===== src/rtl/reg_dump_pkg.sv =====
// reg_dump_pkg: shared constants and state encoding for the register dump path.
package reg_dump_pkg;
  localparam int REG_COUNT = 32;
  localparam int DEF_DATA_WIDTH = 64;
  localparam int DEF_ADDR_WIDTH = 5;
  typedef enum logic [1:0] {IDLE, READ, SEND, DONE} dumpState;
endpackage


===== src/rtl/register_dump_unit.sv =====
// register_dump_unit: streams {address, data} for a register range over valid/ready.
// Optional XOR checksum of accepted beats with REG_DUMP_CHECKSUM_EN.
module register_dump_unit
  import reg_dump_pkg::*;
#(
  parameter int DATA_WIDTH = DEF_DATA_WIDTH,
  parameter int ADDR_WIDTH = DEF_ADDR_WIDTH
) (
  input  logic                  clock,
  input  logic                  reset,
  input  logic                  start,
  input  logic [ADDR_WIDTH-1:0] first_reg,
  input  logic [ADDR_WIDTH-1:0] last_reg,
  output logic [ADDR_WIDTH-1:0] rf_read_address,
  input  logic [DATA_WIDTH-1:0] rf_read_data,
  output logic                  out_valid,
  input  logic                  out_ready,
  output logic [ADDR_WIDTH-1:0] out_address,
  output logic [DATA_WIDTH-1:0] out_data,
  output logic                  busy,
  output logic                  done
`ifdef REG_DUMP_CHECKSUM_EN
  ,
  output logic [DATA_WIDTH-1:0] checksum
`endif
);
  dumpState state, nextState;
  logic [ADDR_WIDTH-1:0] ptr, last;
  logic handshake, accept;
  assign handshake = state == SEND && out_ready;
  assign accept = state == IDLE && start;
  assign rf_read_address = ptr;
  assign out_valid = state == SEND;
  assign busy = state != IDLE;
  assign done = state == DONE;
  always_comb
    nextState = state == IDLE ? (start ? (first_reg <= last_reg ? READ : DONE) : IDLE)
              : state == READ ? SEND
              : state == SEND ? (out_ready ? (ptr == last ? DONE : READ) : SEND)
              : IDLE;
  // the output holding register is loaded only in READ, so the beat is a snapshot
  always_ff @(posedge clock or posedge reset)
    if (reset) begin
      state <= IDLE;
      ptr <= '0;
      last <= '0;
      out_address <= '0;
      out_data <= '0;
    end else begin
      state <= nextState;
      if (accept) begin
        ptr <= first_reg;
        last <= last_reg;
      end
      if (state == READ) begin
        out_address <= ptr;
        out_data <= rf_read_data;
      end
      if (handshake && ptr != last) ptr <= ptr + 1'b1;
    end
`ifdef REG_DUMP_CHECKSUM_EN
  always_ff @(posedge clock or posedge reset)
    if (reset) checksum <= '0;
    else if (accept) checksum <= '0;
    else if (handshake) checksum <= checksum ^ out_data;
`endif
endmodule


===== config.mk =====
export PLATFORM = asap7
export DESIGN_NAME = register_dump_unit
export DESIGN_NICKNAME = d
export VERILOG_FILES = /design/src/rtl/reg_dump_pkg.sv /design/src/rtl/register_dump_unit.sv
export SDC_FILE = /design/constraint.sdc
export NUM_CORES = 1
export LEC_CHECK = 0
export BUFFER_PORTS_ARGS = -buffer_cell BUFx4_ASAP7_75t_R
export CORE_MARGIN = 1.2
export CORE_UTILIZATION = 52
export CORNER = TC
export DETAILED_ROUTE_END_ITERATION = 6
export HOLD_SLACK_MARGIN = 2.0
export MAX_ROUTING_LAYER = M5
export PLACE_DENSITY_LB_ADDON = 0.3
export SETUP_SLACK_MARGIN = 50.0
export SLEW_MARGIN = 20
export SYNTH_ARGS = -nofsm -noshare
export SYNTH_HDL_FRONTEND = slang
export SYNTH_SLANG_ARGS = --single-unit
export TNS_END_PERCENT = 10

===== constraint.sdc =====
# times in ps, capacitances in fF
create_clock -name clock -period 280 [get_ports clock]
set_input_delay 56 -clock clock [delete_from_list [all_inputs] [get_ports clock]]
set_output_delay 56 -clock clock [all_outputs]
set_load 1 [all_outputs]

===== asap7_excerpts/config.mk =====
# Some lines of asap7/config.mk
# The design's config.mk overrides what is set with ?=.
export DONT_USE_CELLS          = *x1p*_ASAP7* *xp*_ASAP7*
export DONT_USE_CELLS          += SDF* ICG*
export PLACE_DENSITY ?= 0.60
export MIN_ROUTING_LAYER       ?= M2
export MIN_CLK_ROUTING_LAYER   ?= M4
export MAX_ROUTING_LAYER       ?= M7

===== asap7_excerpts/tech.lef =====
# Some lines of asap7/lef/asap7_tech_1x_201209.lef
LAYER M1
  TYPE ROUTING ;
  DIRECTION VERTICAL ;
  PITCH 0.036 ;
  WIDTH 0.018 ;
END M1
LAYER M2
  TYPE ROUTING ;
  DIRECTION HORIZONTAL ;
  WIDTH 0.018 ;
  PITCH 0.045 0.036 ;
END M2
LAYER M3
  TYPE ROUTING ;
  DIRECTION VERTICAL ;
  PITCH 0.036 ;
  WIDTH 0.018 ;
END M3
LAYER M4
  TYPE ROUTING ;
  DIRECTION HORIZONTAL ;
  PITCH 0.048 ;
  WIDTH 0.024 ;
END M4
LAYER M5
  TYPE ROUTING ;
  DIRECTION VERTICAL ;
  PITCH 0.048 ;
  WIDTH 0.024 ;
END M5
LAYER M6
  TYPE ROUTING ;
  DIRECTION HORIZONTAL ;
  PITCH 0.064 ;
  WIDTH 0.032 ;
END M6
LAYER M7
  TYPE ROUTING ;
  DIRECTION VERTICAL ;
  PITCH 0.064 ;
  WIDTH 0.032 ;
  TYPE ROUTING ;
  DIRECTION VERTICAL ;
END M7
# Some lines of asap7/lef/asap7sc7p5t_28_R_1x_220121a.lef
SITE asap7sc7p5t
  CLASS CORE ;
  SIZE 0.054 BY 0.270 ;
END asap7sc7p5t

===== asap7_excerpts/setRC.tcl =====
# Some lines of asap7/setRC.tcl
# Resistance in kohm and capacitance in fF, per um of wire. Final timing uses extracted values instead.
set_layer_rc -layer M2 -resistance 4.62311E-02 -capacitance 1.84542E-01
set_layer_rc -layer M3 -resistance 3.63251E-02 -capacitance 1.53955E-01
set_layer_rc -layer M4 -resistance 2.03083E-02 -capacitance 1.89434E-01
set_layer_rc -layer M5 -resistance 1.93005E-02 -capacitance 1.71593E-01
set_layer_rc -layer M6 -resistance 1.18619E-02 -capacitance 1.76146E-01
set_layer_rc -layer M7 -resistance 1.25311E-02 -capacitance 1.47030E-01
set_wire_rc -signal -resistance 3.23151E-02 -capacitance 1.73323E-01
set_wire_rc -clock -resistance 5.13971E-02 -capacitance 1.44549E-01

===== asap7_excerpts/cells.lib =====
/* Excerpt of the cell library that the flow read, with its values unchanged. Cells: for some kinds
   of gate, the type with the most total area after synthesis (run 1). It also covers part of the
   worst setup path after synthesis (run 1). Delay tables are given for some arcs of that path, cut
   to the rows and columns near its slews and loads. Further tables are examples, with their first
   few index points only. All files have the units and conditions of the first. Everything else is
   left out. */
/* asap7/lib/NLDM/asap7sc7p5t_INVBUF_RVT_TT_nldm_220122.lib.gz */
library (asap7sc7p5t_INVBUF_RVT_TT_nldm_211120) {
  delay_model : table_lookup;
  capacitive_load_unit (1,ff);
  leakage_power_unit : "1pW";
  time_unit : "1ps";
  voltage_unit : "1V";
  nom_temperature : 25;
  nom_voltage : 0.7;
  operating_conditions (PVT_0P7V_25C) {
    process : 1;
    temperature : 25;
    voltage : 0.7;
  }
  lu_table_template (delay_template_7x7_x1) {
    variable_1 : input_net_transition;
    variable_2 : total_output_net_capacitance;
  }
  cell (BUFx2_ASAP7_75t_R) {
    area : 0.0729;
    pin (Y) {
      direction : output;
      function : "A";
      max_capacitance : 92.16;
      timing () {
        related_pin : "A";
        timing_sense : positive_unate;
        timing_type : combinational;
        cell_rise (delay_template_7x7_x1) {
          index_1 ("20, 40");
          index_2 ("5.76, 11.52, 23.04");
          values ( \
            "31.5351, 43.0399, 65.9169", \
            "37.1229, 48.6769, 71.4952" \
          );
        }
      }
    }
    pin (A) {
      direction : input;
      capacitance : 0.534279;
    }
  }
  cell (BUFx3_ASAP7_75t_R) {
    area : 0.08748;
    pin (Y) {
      direction : output;
      function : "A";
      max_capacitance : 92.16;
      timing () {
        related_pin : "A";
        timing_sense : positive_unate;
        timing_type : combinational;
        cell_rise (delay_template_7x7_x1) {
          index_1 ("20, 40, 80");
          index_2 ("2.88, 5.76, 11.52");
          values ( \
            "22.7706, 26.961, 34.7612", \
            "28.069, 32.3295, 40.228", \
            "35.2581, 39.5581, 47.4627" \
          );
        }
      }
    }
    pin (A) {
      direction : input;
      capacitance : 0.62959;
    }
  }
  cell (INVx1_ASAP7_75t_R) {
    area : 0.04374;
    leakage_power () {
      value : 51.1588;
    }
    pin (Y) {
      direction : output;
      function : "!A";
      max_capacitance : 46.08;
      timing () {
        related_pin : "A";
        timing_sense : negative_unate;
        timing_type : combinational;
        cell_rise (delay_template_7x7_x1) {
          index_1 ("40, 80");
          index_2 ("1.44, 2.88, 5.76");
          values ( \
            "20.6986, 28.2361, 39.9619", \
            "28.1233, 38.7407, 54.3196" \
          );
        }
      }
    }
    pin (A) {
      direction : input;
      capacitance : 0.619928;
    }
  }
}
/* asap7/lib/NLDM/asap7sc7p5t_OA_RVT_TT_nldm_211120.lib.gz */
library (asap7sc7p5t_OA_RVT_TT_nldm_211120) {
  lu_table_template (delay_template_7x7_x1) {
    variable_1 : input_net_transition;
    variable_2 : total_output_net_capacitance;
  }
  cell (OA21x2_ASAP7_75t_R) {
    area : 0.10206;
    leakage_power () {
      value : 177.822;
    }
    pin (Y) {
      direction : output;
      function : "(A1 * B) + (A2 * B)";
      max_capacitance : 92.16;
      timing () {
        related_pin : "A2";
        timing_sense : positive_unate;
        timing_type : combinational;
        cell_rise (delay_template_7x7_x1) {
          index_1 ("20, 40");
          index_2 ("1.44, 2.88, 5.76");
          values ( \
            "25.0815, 28.7889, 35.1427", \
            "30.4579, 34.2161, 40.6171" \
          );
        }
      }
    }
    pin (A1) {
      direction : input;
      capacitance : 0.554684;
    }
    pin (A2) {
      direction : input;
      capacitance : 0.584891;
    }
    pin (B) {
      direction : input;
      capacitance : 0.572654;
    }
  }
}
/* asap7/lib/NLDM/asap7sc7p5t_SEQ_RVT_TT_nldm_220123.lib */
library (asap7sc7p5t_SEQ_RVT_TT_nldm_220123) {
  lu_table_template (delay_template_7x7) {
    variable_1 : input_net_transition;
    variable_2 : total_output_net_capacitance;
  }
  power_lut_template (passive_power_template_7x1) {
    variable_1 : input_transition_time;
  }
  cell (DFFASRHQNx1_ASAP7_75t_R) {
    area : 0.37908;
    leakage_power () {
      value : 288.555;
    }
    pin (QN) {
      direction : output;
      function : "IQN";
      max_capacitance : 46.08;
      timing () {
        related_pin : "CLK";
        timing_sense : non_unate;
        timing_type : rising_edge;
        cell_fall (delay_template_7x7) {
          index_1 ("5, 10");
          index_2 ("2.88, 5.76");
          values ( \
            "67.2161, 80.6453", \
            "68.9454, 82.3745" \
          );
        }
      }
    }
    pin (CLK) {
      direction : input;
      capacitance : 0.462899;
      internal_power () {
        when : "(!D * !RESETN * !SETN * !QN)";
        rise_power (passive_power_template_7x1) {
          index_1 ("5, 10, 20");
          values ( \
            "0.267014, 0.264108, 0.259228" \
          );
        }
      }
    }
    pin (D) {
      direction : input;
      capacitance : 0.561679;
    }
    pin (RESETN) {
      direction : input;
      capacitance : 0.73979;
    }
    pin (SETN) {
      direction : input;
      capacitance : 1.07945;
    }
    ff (IQN,IQNN) {
      clear : "!SETN";
      clocked_on : "CLK";
      next_state : "!D";
      preset : "!RESETN";
    }
  }
}
/* asap7/lib/NLDM/asap7sc7p5t_SIMPLE_RVT_TT_nldm_211120.lib.gz */
library (asap7sc7p5t_SIMPLE_RVT_TT_nldm_211120) {
  lu_table_template (delay_template_7x7_x1) {
    variable_1 : input_net_transition;
    variable_2 : total_output_net_capacitance;
  }
  cell (AND2x2_ASAP7_75t_R) {
    area : 0.08748;
    pin (Y) {
      direction : output;
      function : "(A * B)";
      max_capacitance : 92.16;
      timing () {
        related_pin : "B";
        timing_sense : positive_unate;
        timing_type : combinational;
        cell_rise (delay_template_7x7_x1) {
          index_1 ("20, 40, 80");
          index_2 ("1.44, 2.88, 5.76");
          values ( \
            "24.0901, 27.6689, 33.958", \
            "29.1856, 32.8519, 39.2134", \
            "35.9253, 39.6315, 46.0417" \
          );
        }
      }
    }
    pin (A) {
      direction : input;
      capacitance : 0.483326;
    }
    pin (B) {
      direction : input;
      capacitance : 0.526322;
    }
  }
  cell (OR3x1_ASAP7_75t_R) {
    area : 0.08748;
    leakage_power () {
      value : 98.7865;
    }
    pin (Y) {
      direction : output;
      function : "(A) + (B) + (C)";
      max_capacitance : 46.08;
    }
    pin (A) {
      direction : input;
      capacitance : 0.591509;
    }
    pin (B) {
      direction : input;
      capacitance : 0.553062;
    }
    pin (C) {
      direction : input;
      capacitance : 0.553348;
    }
  }
}

The excerpt's cells in the synthesized netlist (run 1)
cells by type
  cell type                      count  area of all instances (µm²)
  DFFASRHQNx1                    81     30.705
  OA21x2                         77     7.859
  OR3x1                          75     6.561
  INVx1                          86     3.762
  BUFx2                          21     1.531
  AND2x2                         3      0.262
  BUFx3                          1      0.087
  types not in the excerpt (24)  54     6.240
  all cells                      398    57.008

Cell delays on the worst setup path before layout (run 1)
OpenSTA, ideal clock, no wires.

start of the path
  kind = register to register
  launch clock arrival = 0.0 ps

arcs
  cell type    arc        edge in and out  input slew (ps)  fanout  load capacitance (fF)  arc delay (ps)
  DFFASRHQNx1  CLK to QN  rise to fall     0.0              4       4.78                   74.3
  INVx1        A to Y     fall to rise     50.2             4       2.08                   26.3
  AND2x2       B to Y     rise to rise     30.6             6       3.30                   31.4
  BUFx3        A to Y     rise to rise     20.1             10      5.79                   27.0
  BUFx2        A to Y     rise to rise     21.2             10      5.84                   32.0
  OA21x2       A2 to Y    rise to rise     29.3             1       0.56                   25.3

at the end point
  arrival = 216.3 ps
  required time = 261.2 ps
  path slack = 44.8 ps

==> results.md, run 1 <==
- Register-to-register path setup slack: 17 ps
- Via density: 6.44
- Hold-fix buffers at CTS: 0
- Area used by sequential logic in the layout: 30.7 sq um
- Commonest register cell after synthesis: DFFASRHQNx1
- Crit Path Category: reg -> out
- Core footprint: 107 sq um
- Relative slew slack: 55.0%
- Worst Path Arrival: around 220 ps
- Part of the cycle the worst path needs: 97.8%
- Sink of the worst hold path: last[0]
- Final worst clock skew: 5.51 ps
- Maximum net fanout on the critical path: 4
- Source of the worst hold timing path: last_reg[0]
- Leak Pwr: 66.8 nW
- Critical R2R Capture: rf_read_address[3]
- Total placed cells including tap cells: 693
- Fraction of registers with async set/reset: 100%
- Count of final setup violators: 0
- CTS Root Buffer Type: BUFx2
- Fillers: 510
- Register clock-pin slew on the reported worst setup and hold paths: 37 ps
- Number of global-route vias before repair: about 4400
- Number of flip-flops under the largest register name: 64
- Port buffer count: about 150
- Proportion of synthesized chip area in sequential cells: between 50% and 60%
- DP Worst Slack: 24.9 ps
- Pre-Repair DR Iteration Count: 4
- Number of pins with negative max-slew slack in the final report: 0
- Total Nets Final: 727
- Number of instances in the synthesized netlist: 398
- Count of different cell masters after synthesis: 31
- Power per standard cell area: 26300 mW/mm^2
- Top cell types by occurrence after synthesis: INVx1, DFFASRHQNx1, OA21x2
- Top register by number of flip-flops: out_data
- Initial Util: 53.3%
- Area contributors post-synth: DFFASRHQNx1, OA21x2, OR3x1
- Worst min path class: in -> reg
- Total grt overflow: 0
- Fin worst setup slack: 6.04 ps
- FF+latch count, synth: between 80 and 90
- Hold violation total from the final report: 0
- Cell with the most instances after synthesis: INVx1
- Antenna Cells: 0
- Die area: 166 sq um
- Detailed-route via count: 4700
- Synth area leader: DFFASRHQNx1
- IR Drop Worst-Case VDD: 11.8 mV
- H-tree depth reported by CTS: 3
- Kind of capture point of the worst setup path: output port
- Number of clock sinks: 81
- GPL Wtd Cong: 0.612
- Post-synthesis to final-layout area growth: 48.0%
- Post-detailed-route wirelength per cell: 1.96 um
- Max Root-Sink Buffers: 2
- Startpoint of the most critical register-to-register path: state[1]
- Die span in x: between 10 and 15 um
- GRT Overall Usage: 13.4%
- TritonCTS clock tree: built
- Outcome: completed
- Actual slew at the worst max-slew pin: 144 ps
- Achievable Freq: 3.65 GHz
- Ratio of cells with drive above 1 in the final layout: just under 50%
- Post-Syn Area: 57.0 sq um
- Synth warn: 1
- Avg Cell Area, Syn: 0.143 sq um
- Pin count of the biggest net entering global routing: 82
- Proportion of netlist area held by the largest area contributor: around 54%
- Time the worst path needs with I/O delays and setup: roughly 270 ps
- Unrepaired setup endpoints after global routing: true
- Half-perimeter wire length after detailed placement: 996 um
- WL final: 1430 um
- I/O pin total: 155
- Antenna-violating nets left: 0
- Worst setup SP type: flop
- Combined area of the multi-input logic cells: 20.8 sq um
- Overall die height: between 10 and 15 um
- Number of max-cap violations: 0
- Remaining design rule violation count: 0
- Non-Filler Instances: 730
- Clock insertion delay at the later pin of the skew report: 65 ps
- Register-to-Register Path Depth: 6
- WHS Path Cells: 2
- CTS Buf Count: 9
- Crit path required time: 224 ps
- Global-route wire length before repair: between 2000 and 2500 um
- Iteration-0 DRC Markers: 104
- Core Rows: 38
==> kinds of logic (layout without fill, tap and decap cells) <==
| family | count (synthesis) | count (layout) | share of synthesized area (%) |
|---|---|---|---|
| adder cells (fa/ha/maj) | 1 | 1 | 0.230 |
| other | 1 | 81 | 0.0767 |
| flip-flops | 81 | 81 | 53.9 |
| AND/OR/NAND/NOR | 104 | 104 | 16.8 |
| XOR/XNOR | 5 | 5 | 1.46 |
| AO/OA/AOI/OAI | 94 | 94 | 17.3 |
| buffers and inverters | 112 | 288 | 10.2 |
==> cell usage in the layout, fill, tap and decap left out, types with 17 or more instances in the layout <==
cell type,instances
BUFx3,17
BUFx4,77
BUFx4f,59
BUFx6f,26
DFFASRHQNx1,81
INVx1,68
INVx2,18
OA21x2,77
OR3x1,75
TIEHIx1,81
==> layer usage <==
metal  wire length [um]  global-route usage (%)
M2                  501                    23.4
M3                  681                    19.1
M4                  151                    3.27
M5                   94                    5.16
M6                    0                       -
M7                    0                       -
==> per-stage QoR <==
step / hold slack (ps) / setup TNS [ps] / total power, mW / util (%) / instance area [sq um]
finish: 15.1 / 0 / 2.22 / 78.9 / 84.4
floorplan: 66.7 / 0 / 1.44 / - / 60.5
global route: 8.29 / -5.86 / 2.29 / 78.9 / 84.4
detailed placement: 71.8 / 0 / 1.82 / 72.5 / 77.5
global placement: 71.7 / 0 / 1.80 / 72.5 / 77.5
CTS: 13.3 / 0 / 2.09 / 76.0 / 81.3
==> worst max-delay path: stages, from the launching register on <==
cell	delay [ps]
DFFASRHQNx1	89
BUFx3	32
NOR2x1	13
BUFx4f	19
==> final cells by class <==
cell class / count / share of cell area, %
clock buffers: 15 / 1.69
clock inverters: 1 / 0.104
inverters: 88 / 4.98
multi-input cells: 204 / 24.7
flip-flops and latches: 81 / 36.4
well taps: 76 / 2.63
tie cells: 81 / 4.20
repair buffers: 184 / 25.3
==> worst max path at each step <==
| stage | start | endpoint | slack (ps) | depth (start not counted) |
|---|---|---|---|---|
| 2_1_floorplan | state[0] | out_address[4] | 45 | 5 |
| 3_3_place_gp | state[1] | rf_read_address[3] | 33 | 5 |
| 3_5_place_dp | state[0] | rf_read_address[0] | 25 | 5 |
| 4_1_cts | state[1] | done | 7 | 3 |
| 5_1_grt | state[1] | done | -3 | 3 |
| 6_report | state[1] | done | 6 | 3 |
==> report_power, final <==
part           total, mW  switching, mW  leakage, nW  internal (mW)
logic               1.33          0.564         49.9          0.770
registers          0.687         0.0773         15.2          0.609
clock network      0.195          0.112         1.71         0.0829
total               2.22          0.754         66.8           1.46
==> timing repair <==
action | CTS | global route
resized for setup | 17 | 134
setup buffers | 20 | 0
hold endpoints to repair | 0 | 0
endpoints found under the setup margin | 84 | 157
pin swaps | 2 | 27
cloned | 0 | 1
(Power assumes the default switching activity.)
==> run 2: changes to the inputs <==
Settings changed: REMOVE_ABC_BUFFERS from default to 1.
==> run 2 against run 1 <==
  * Clock skew increased by 1.8 ps
  * Cell count increased by 0.27%
  * Register-to-register slack got worse by 2 ps
  * Fmax increased by 2.6%
  * Critical endpoint is now out_valid
  * Flip-flop and latch count unchanged
  * Largest power group unchanged
==> results.md, run 2 (synthesized netlist as in run 1, its figures left out) <==
- Outcome: completed
- Crit path required time: 224 ps (about the same)
- Kind of capture point of the worst setup path: output port
- H-tree depth reported by CTS: 3 (unchanged)
- Fin worst setup slack: 13.1 ps (+7.05 ps)
- Pin count of the biggest net entering global routing: 82 (unchanged)
- Number of pins with negative max-slew slack in the final report: 0 (unchanged)
- GPL Wtd Cong: 0.593 (-3.1%)
- Number of clock sinks: 81 (unchanged)
- Detailed-route via count: 4739 (+0.83%)
- Register clock-pin slew on the reported worst setup and hold paths: 42 ps (+5 ps)
- Number of flip-flops under the largest register name: 64 (unchanged)
- Die span in x: 12.9 um (unchanged)
- Placed instance area: 77.3 sq um (-0.23%)
- CTS Buf Count: 9 (unchanged)
- Count of final setup violators: 0 (unchanged)
- Maximum net fanout on the critical path: 4 (unchanged)
- Leak Pwr: 63.3 nW (-5.3%)
- Top register by number of flip-flops: out_data
- CTS Root Buffer Type: BUFx2
- IR Drop Worst-Case VDD: 11.2 mV (-5.5%)
- Design area: 82.2 sq um (-2.5%)
- Most frequent cells in the layout: BUFx4, DFFASRHQNx1, TIEHIx1, INVx1, OA21x2
- Max Root-Sink Buffers: 2 (unchanged)
- Initial Util: 53.3% (unchanged)
- Post-detailed-route wirelength per cell: 2.01 um (+2.4%)
- Final worst clock skew: 7.30 ps (+1.79 ps)
- Fillers: 542 (+6.3%)
- End-of-flow core utilization: 76.9% (-2.0 points)
- Achievable Freq: 3.75 GHz (+2.6%)
- Remaining design rule violation count: 0 (unchanged)
- Clock insertion delay at the later pin of the skew report: 67 ps (about the same)
- Unrepaired setup endpoints after global routing: true
- Time the worst path needs with I/O delays and setup: 267 ps (-7.05 ps)
- Worst setup SP type: flop
- GRT Overall Usage: 13.8% (+0.41 points)
- Post-synthesis to final-layout area growth: 44.2%
- Antenna-violating nets left: 0 (unchanged)
- Crit Path Category: reg -> out
- Core footprint: 107 sq um (unchanged)
- Number of max-cap violations: 0 (unchanged)
- Global-route wire length before repair: 2230 um (+1.8%)
- Total Nets Final: 729 (+0.28%)
- Iteration-0 DRC Markers: 118 (+13%)
- Total placed cells including tap cells: 691 (-0.29%)
- Total grt overflow: 0 (unchanged)
- Core Rows: 38 (unchanged)
- Ratio of cells with drive above 1 in the final layout: 46.8% (-2.3 points)
- Half-perimeter wire length after detailed placement: 978 um (-1.8%)
- DP Worst Slack: 22.1 ps (-2.82 ps)
- Via density: 6.47 (+0.55%)
- Worst min path class: in -> reg
- Port buffer count: 154 (unchanged)
- Relative slew slack: 52.9% (-2.1 points)
- Power per standard cell area: 26000 mW/mm^2 (-1.1%)
- Non-Filler Instances: 732 (+0.27%)
- Actual slew at the worst max-slew pin: 151 ps (+6.76 ps)
- Pre-Repair DR Iteration Count: 4 (unchanged)
- Leading cell type in the layout, fill and taps excluded: BUFx4
- WL final: 1470 um (+2.7%)
- Worst Path Arrival: 211 ps (-7 ps)
- Number of global-route vias before repair: 4421 (-0.36%)
- Antenna Cells: 0 (unchanged)
- Part of the cycle the worst path needs: 95.3% (-2.5 points)
- Overall power consumption: 2.14 mW (-3.6%)
- Die area: 166 sq um (unchanged)
- Overall die height: 12.9 um (unchanged)
- I/O pin total: 155 (unchanged)
- TritonCTS clock tree: built
- Hold violation total from the final report: 0 (unchanged)
## run 2: cell count changes in the layout (fill, tap and decap cells not counted), moves of 2 or more
cell	delta
BUFx12f	-4
INVx1	+12
INVx2	-11
BUFx4	+72
BUFx2	-2
BUFx4f	-55
BUFx6f	-19
BUFx3	+5
NAND2x2	-5
NAND2x1	+5
## run 2: routing by layer
layer / wire [um] / part of all wire, % / track usage, %
M4: 181 / 12 / 2.86
M5: 87 / 5.9 / 4.59
M6: 0 / 0 / -
M3: 712 / 49 / 20.7
M2: 486 / 33 / 24.0
M7: 0 / 0 / -
## run 2: worst paths after layout
check                        startpoint                  to  cells after the start  slack (ps)
hold / removal              last_reg[0]             last[0]                      2          12
setup reg to reg               state[0]  rf_read_address[0]                      7          15
setup / recovery               state[0]           out_valid                      3          13
max in group asynchronous         reset  rf_read_address[0]                      3         203
hold reg to reg            out_data[13]        out_data[13]                      2          69
min in group asynchronous         reset        out_data[61]                      3          23
## run 2: what timing repair did
| action | in CTS | in global routing |
|---|---|---|
| endpoints found under the setup margin | 91 | 155 |
| hold buffers | 0 | 0 |
| resized for setup | 21 | 11 |
| hold endpoints to repair | 0 | 0 |
| gates cloned | 4 | 1 |
| pin swaps | 6 | 4 |
| setup buffers | 13 | 7 |
## run 2: report_power, final
part           total (mW)  switching, mW  internal (mW)
combinational        1.26          0.535          0.729
clock               0.200          0.120         0.0799
sequential          0.673         0.0642          0.609
## run 2: through the flow
stage,hold WS (ps),setup TNS (ps)
finish,11.8,0
global route,4.76,0
CTS,9.97,0
detailed placement,71.7,0
global placement,71.9,0
floorplan,66.7,-13373
## run 2: final cells by class
cell class              count  area [sq um]  area share, %
multi-input cells         204          20.6           25.1
clock buffers              13          1.28           1.56
tie cells                  81          3.54           4.31
repair buffers            186          19.6           23.8
flip-flops and latches     81          30.7           37.3
well taps                  76          2.22           2.70
clock inverters             3         0.262          0.319
inverters                  88          3.99           4.86
## run 2: critical path, stage by stage (launching register included)
cell	delay, ps
DFFASRHQNx1	76
BUFx3	32
AND2x4	22
BUFx6f	16
==> run 3: changes to the inputs <==
Settings changed: ABC_AREA from default to 1, CORE_UTILIZATION 52 to 56.
Clock period 280 ps to 335 ps, I/O delays scaled along.
==> run 3 against run 2 <==
  * Combinational power fell by 27%
  * Die area shrank 5.8%
  * Non-clock buffer count shrank 13
  * Critical path depth increased by 2
  * Final area shrank 2.8%
  * Routed wire length decreased by 9.2%
  * Highest routed layer unchanged
  * Global-route usage is 0.23 points lower
  * Via count is 6.0% lower
  * Worst hold slack improved by 8.1 ps
  * Register-to-register slack improved by 32 ps
==> results.md, run 3 <==
- Outcome: completed
- Port buffer count: 154 (unchanged)
- WL final: 1330 um (-9.2%)
- Fin worst setup slack: 46.2 ps (+33.1 ps)
- Number of flip-flops under the largest register name: 64 (unchanged)
- Top register by number of flip-flops: out_data
- Number of max-cap violations: 0 (unchanged)
- Part of the cycle the worst path needs: 86.2%
- Global Route M4 Usage: 3.60% (+0.73 points)
- H-tree depth reported by CTS: 3 (unchanged)
- Crit Path Category: reg -> reg
- FF+latch count, synth: 81 (unchanged)
- Pre-Repair DR Iteration Count: 4 (unchanged)
- CTS Root Buffer Type: BUFx2
- Setup_tns: 0 ps (unchanged)
- Top cell family by delay on the critical path: buffers and inverters
- Leading cell type in the layout, fill and taps excluded: BUFx4
- Proportion of synthesized chip area in sequential cells: 53.9% (unchanged)
- Clock insertion delay at the later pin of the skew report: 67 ps (about the same)
- Number of pins with negative max-slew slack in the final report: 0 (unchanged)
- Count of final setup violators: 0 (unchanged)
- Ratio of cells with drive above 1 in the final layout: 33.2% (-14 points)
- M3 usage: 20.7% (about the same)
- Pin count of the biggest net entering global routing: 63 (-23%)
- Final worst clock skew: 7.06 ps (-0.241 ps)
- Post-synthesis to final-layout area growth: 40.2%
- Worst setup SP type: flop
- DP Worst Slack: 35.3 ps (+13.1 ps)
- Complex-gate fraction of the synthesized area: 14.7% (-2.6 points)
- Antenna Cells: 0 (unchanged)
- End-of-flow core utilization: 81.9% (+5.0 points)
- Synth area leader: DFFASRHQNx1
- Relative slew slack: 51.2% (-1.7 points)
- Cell with the most instances after synthesis: INVx1
- Avg Cell Area, Syn: 0.141 sq um (-1.7%)
- Most frequent cells in the layout: BUFx4, INVx1, DFFASRHQNx1, TIEHIx1, AO21x1
- Core Rows: 36 (-5.3%)
- Half-perimeter wire length after detailed placement: 1020 um (+4.6%)
- Max Root-Sink Buffers: 2 (unchanged)
- Number of global-route vias before repair: 4307 (-2.6%)
- Master of the slowest instance on the critical path: DFFASRHQNx1
- Actual slew at the worst max-slew pin: 156 ps (+5.36 ps)
- Worst min path class: in -> reg
- Detailed-route via count: 4456 (-6.0%)
- Register clock-pin slew on the reported worst setup and hold paths: 42 ps (about the same)
- I/O pin total: 155 (unchanged)
- M2 layer usage reported by global route: 22.9% (-1.2 points)
- Largest family of logic cells by synthesized area: simple AND/OR/NAND/NOR gates
- Commonest register cell after synthesis: DFFASRHQNx1
- Antenna-violating nets left: 0 (unchanged)
- Crit path required time: 382 ps (+158 ps)
- Total Nets Final: 721 (-1.1%)
- Maximum net fanout on the critical path: 54 (+50)
- Global-route wire length before repair: 2060 um (-7.8%)
- Total grt overflow: 0 (unchanged)
- GRT Overall Usage: 13.6% (-0.23 points)
- Unrepaired setup endpoints after global routing: true
- Synth warn: 1 (unchanged)
- Count of different cell masters after synthesis: 24 (-23%)
- Number of clock sinks: 81 (unchanged)
- Highest cell delay on the worst timing path: 76 ps (about the same)
- Post-Syn Area: 57.0 sq um (unchanged)
- TritonCTS clock tree: built
- Proportion of netlist area held by the largest area contributor: 53.9% (unchanged)
- Area share of and/or/nand/nor cells after synthesis: 17.6% (+0.79 points)
- Iteration-0 DRC Markers: 172 (+46%)
- Kind of capture point of the worst setup path: flop
- IR Drop Worst-Case VDD: 6.88 mV (-38%)
- Fraction of registers with async set/reset: 100% (unchanged)
- Die span in x: 12.5 um (-3.0%)
- Worst path bufs/invs: 3 (+1)
- GPL Wtd Cong: 0.612 (+3.2%)
- Worst Path Arrival: 335 ps (+125 ps)
- Top cell types by occurrence after synthesis: INVx1, DFFASRHQNx1, AO21x1
- Number of instances in the synthesized netlist: 405 (+1.8%)
- Hold-fix buffers at CTS: 0 (unchanged)
- Parity-gate share of the synthesized area counting xor and xnor cells: 3.12% (+1.7 points)
- CTS Buf Count: 9 (unchanged)
- Post-detailed-route wirelength per cell: 1.85 um (-7.7%)
- Overall die height: 12.5 um (-3.0%)
- Achievable Freq: 3.46 GHz
- CP Cell Sequence: INVx3, BUFx6f, BUFx3, AND3x1, AO21x1
- Leak Pwr: 57.2 nW (-9.6%)
- Top Usage Layer GRT: M2
- Area share of fa/ha/maj cells after synthesis: 0% (-0.23 points)
- Area contributors post-synth: DFFASRHQNx1, AO21x1, AND3x1
- Initial Util: 58.4% (+5.1 points)
- Core footprint: 97.6 sq um (-8.7%)
- Via density: 6.19 (-4.4%)
- Hold violation total from the final report: 0 (unchanged)
- Time the worst path needs with I/O delays and setup: 289 ps
- Power per standard cell area: 20200 mW/mm^2 (-22%)
- Die area: 156 sq um (-5.8%)
- Remaining design rule violation count: 0 (unchanged)
- Worst hold slack across all endpoints: 19.9 ps (+8.11 ps)
run 3: cell types whose count changed after synthesis, sizes merged, moves of 7 or more:
cell / before / now
AO21: 5 / 78
NAND2: 9 / 18
OA21: 77 / 2
XOR2: 0 / 7
NOR2: 4 / 21
OR3: 75 / 0
AND3: 10 / 64
run 3: power by group:
| group | switching (mW) | internal, mW | leakage, nW | total (mW) |
|---|---|---|---|---|
| sequential | 0.0573 | 0.474 | 13.7 | 0.531 |
| combinational | 0.433 | 0.483 | 41.5 | 0.915 |
| clock | 0.0983 | 0.0736 | 1.92 | 0.172 |
run 3: path summary, 6_finish.rpt:
kind	start	endpoint	slack, ps	cells past startpoint
min	last_reg[3]	last[3]	20	2
max	state[0]	out_data[19]	46	5
min reg2reg	out_data[38]	out_data[38]	68	2
min in group asynchronous	reset	last[3]	22	2
max in group asynchronous	reset	out_data[54]	207	3
max reg2reg	state[0]	out_data[19]	46	5
run 3: cell type report:
class,instances,area (sq um)
fill,485,17.7
sequential,81,30.7
tap,72,2.10
inverter,88,3.95
tie,81,3.54
multi-input combinational,209,20.2
clock buffer,13,1.39
timing repair buffer,173,17.8
clock inverter,3,0.248
run 3: cell families after synthesis:
group                  count (synthesis)
buffers and inverters                114
AND/OR/NAND/NOR                      107
AO/OA/AOI/OAI                         91
other                                  1
flip-flops                            81
XOR/XNOR                              11
run 3: routing by layer:
layer  up-vias  wire [um]
M7           -          0
M5           0         94
M3         373        621
M4          88        174
M2        2338        443
M6           0          0
M1        1657          -
run 3: what timing repair did:
action / CTS / global route
setup buffers: 5 / 5
endpoints found under the setup margin: 9 / 8
pin swaps: 1 / 0
resized for setup: 0 / 3
run 3: per-stage QoR:
stage	power, mW	cells	instance area [sq um]
3_3_place_gp	1.41	694	77.2
4_1_cts	1.60	715	79.4
3_5_place_dp	1.43	694	77.2
6_report	1.62	720	79.9
5_1_grt	1.68	720	79.9
2_1_floorplan	1.09	459	58.4
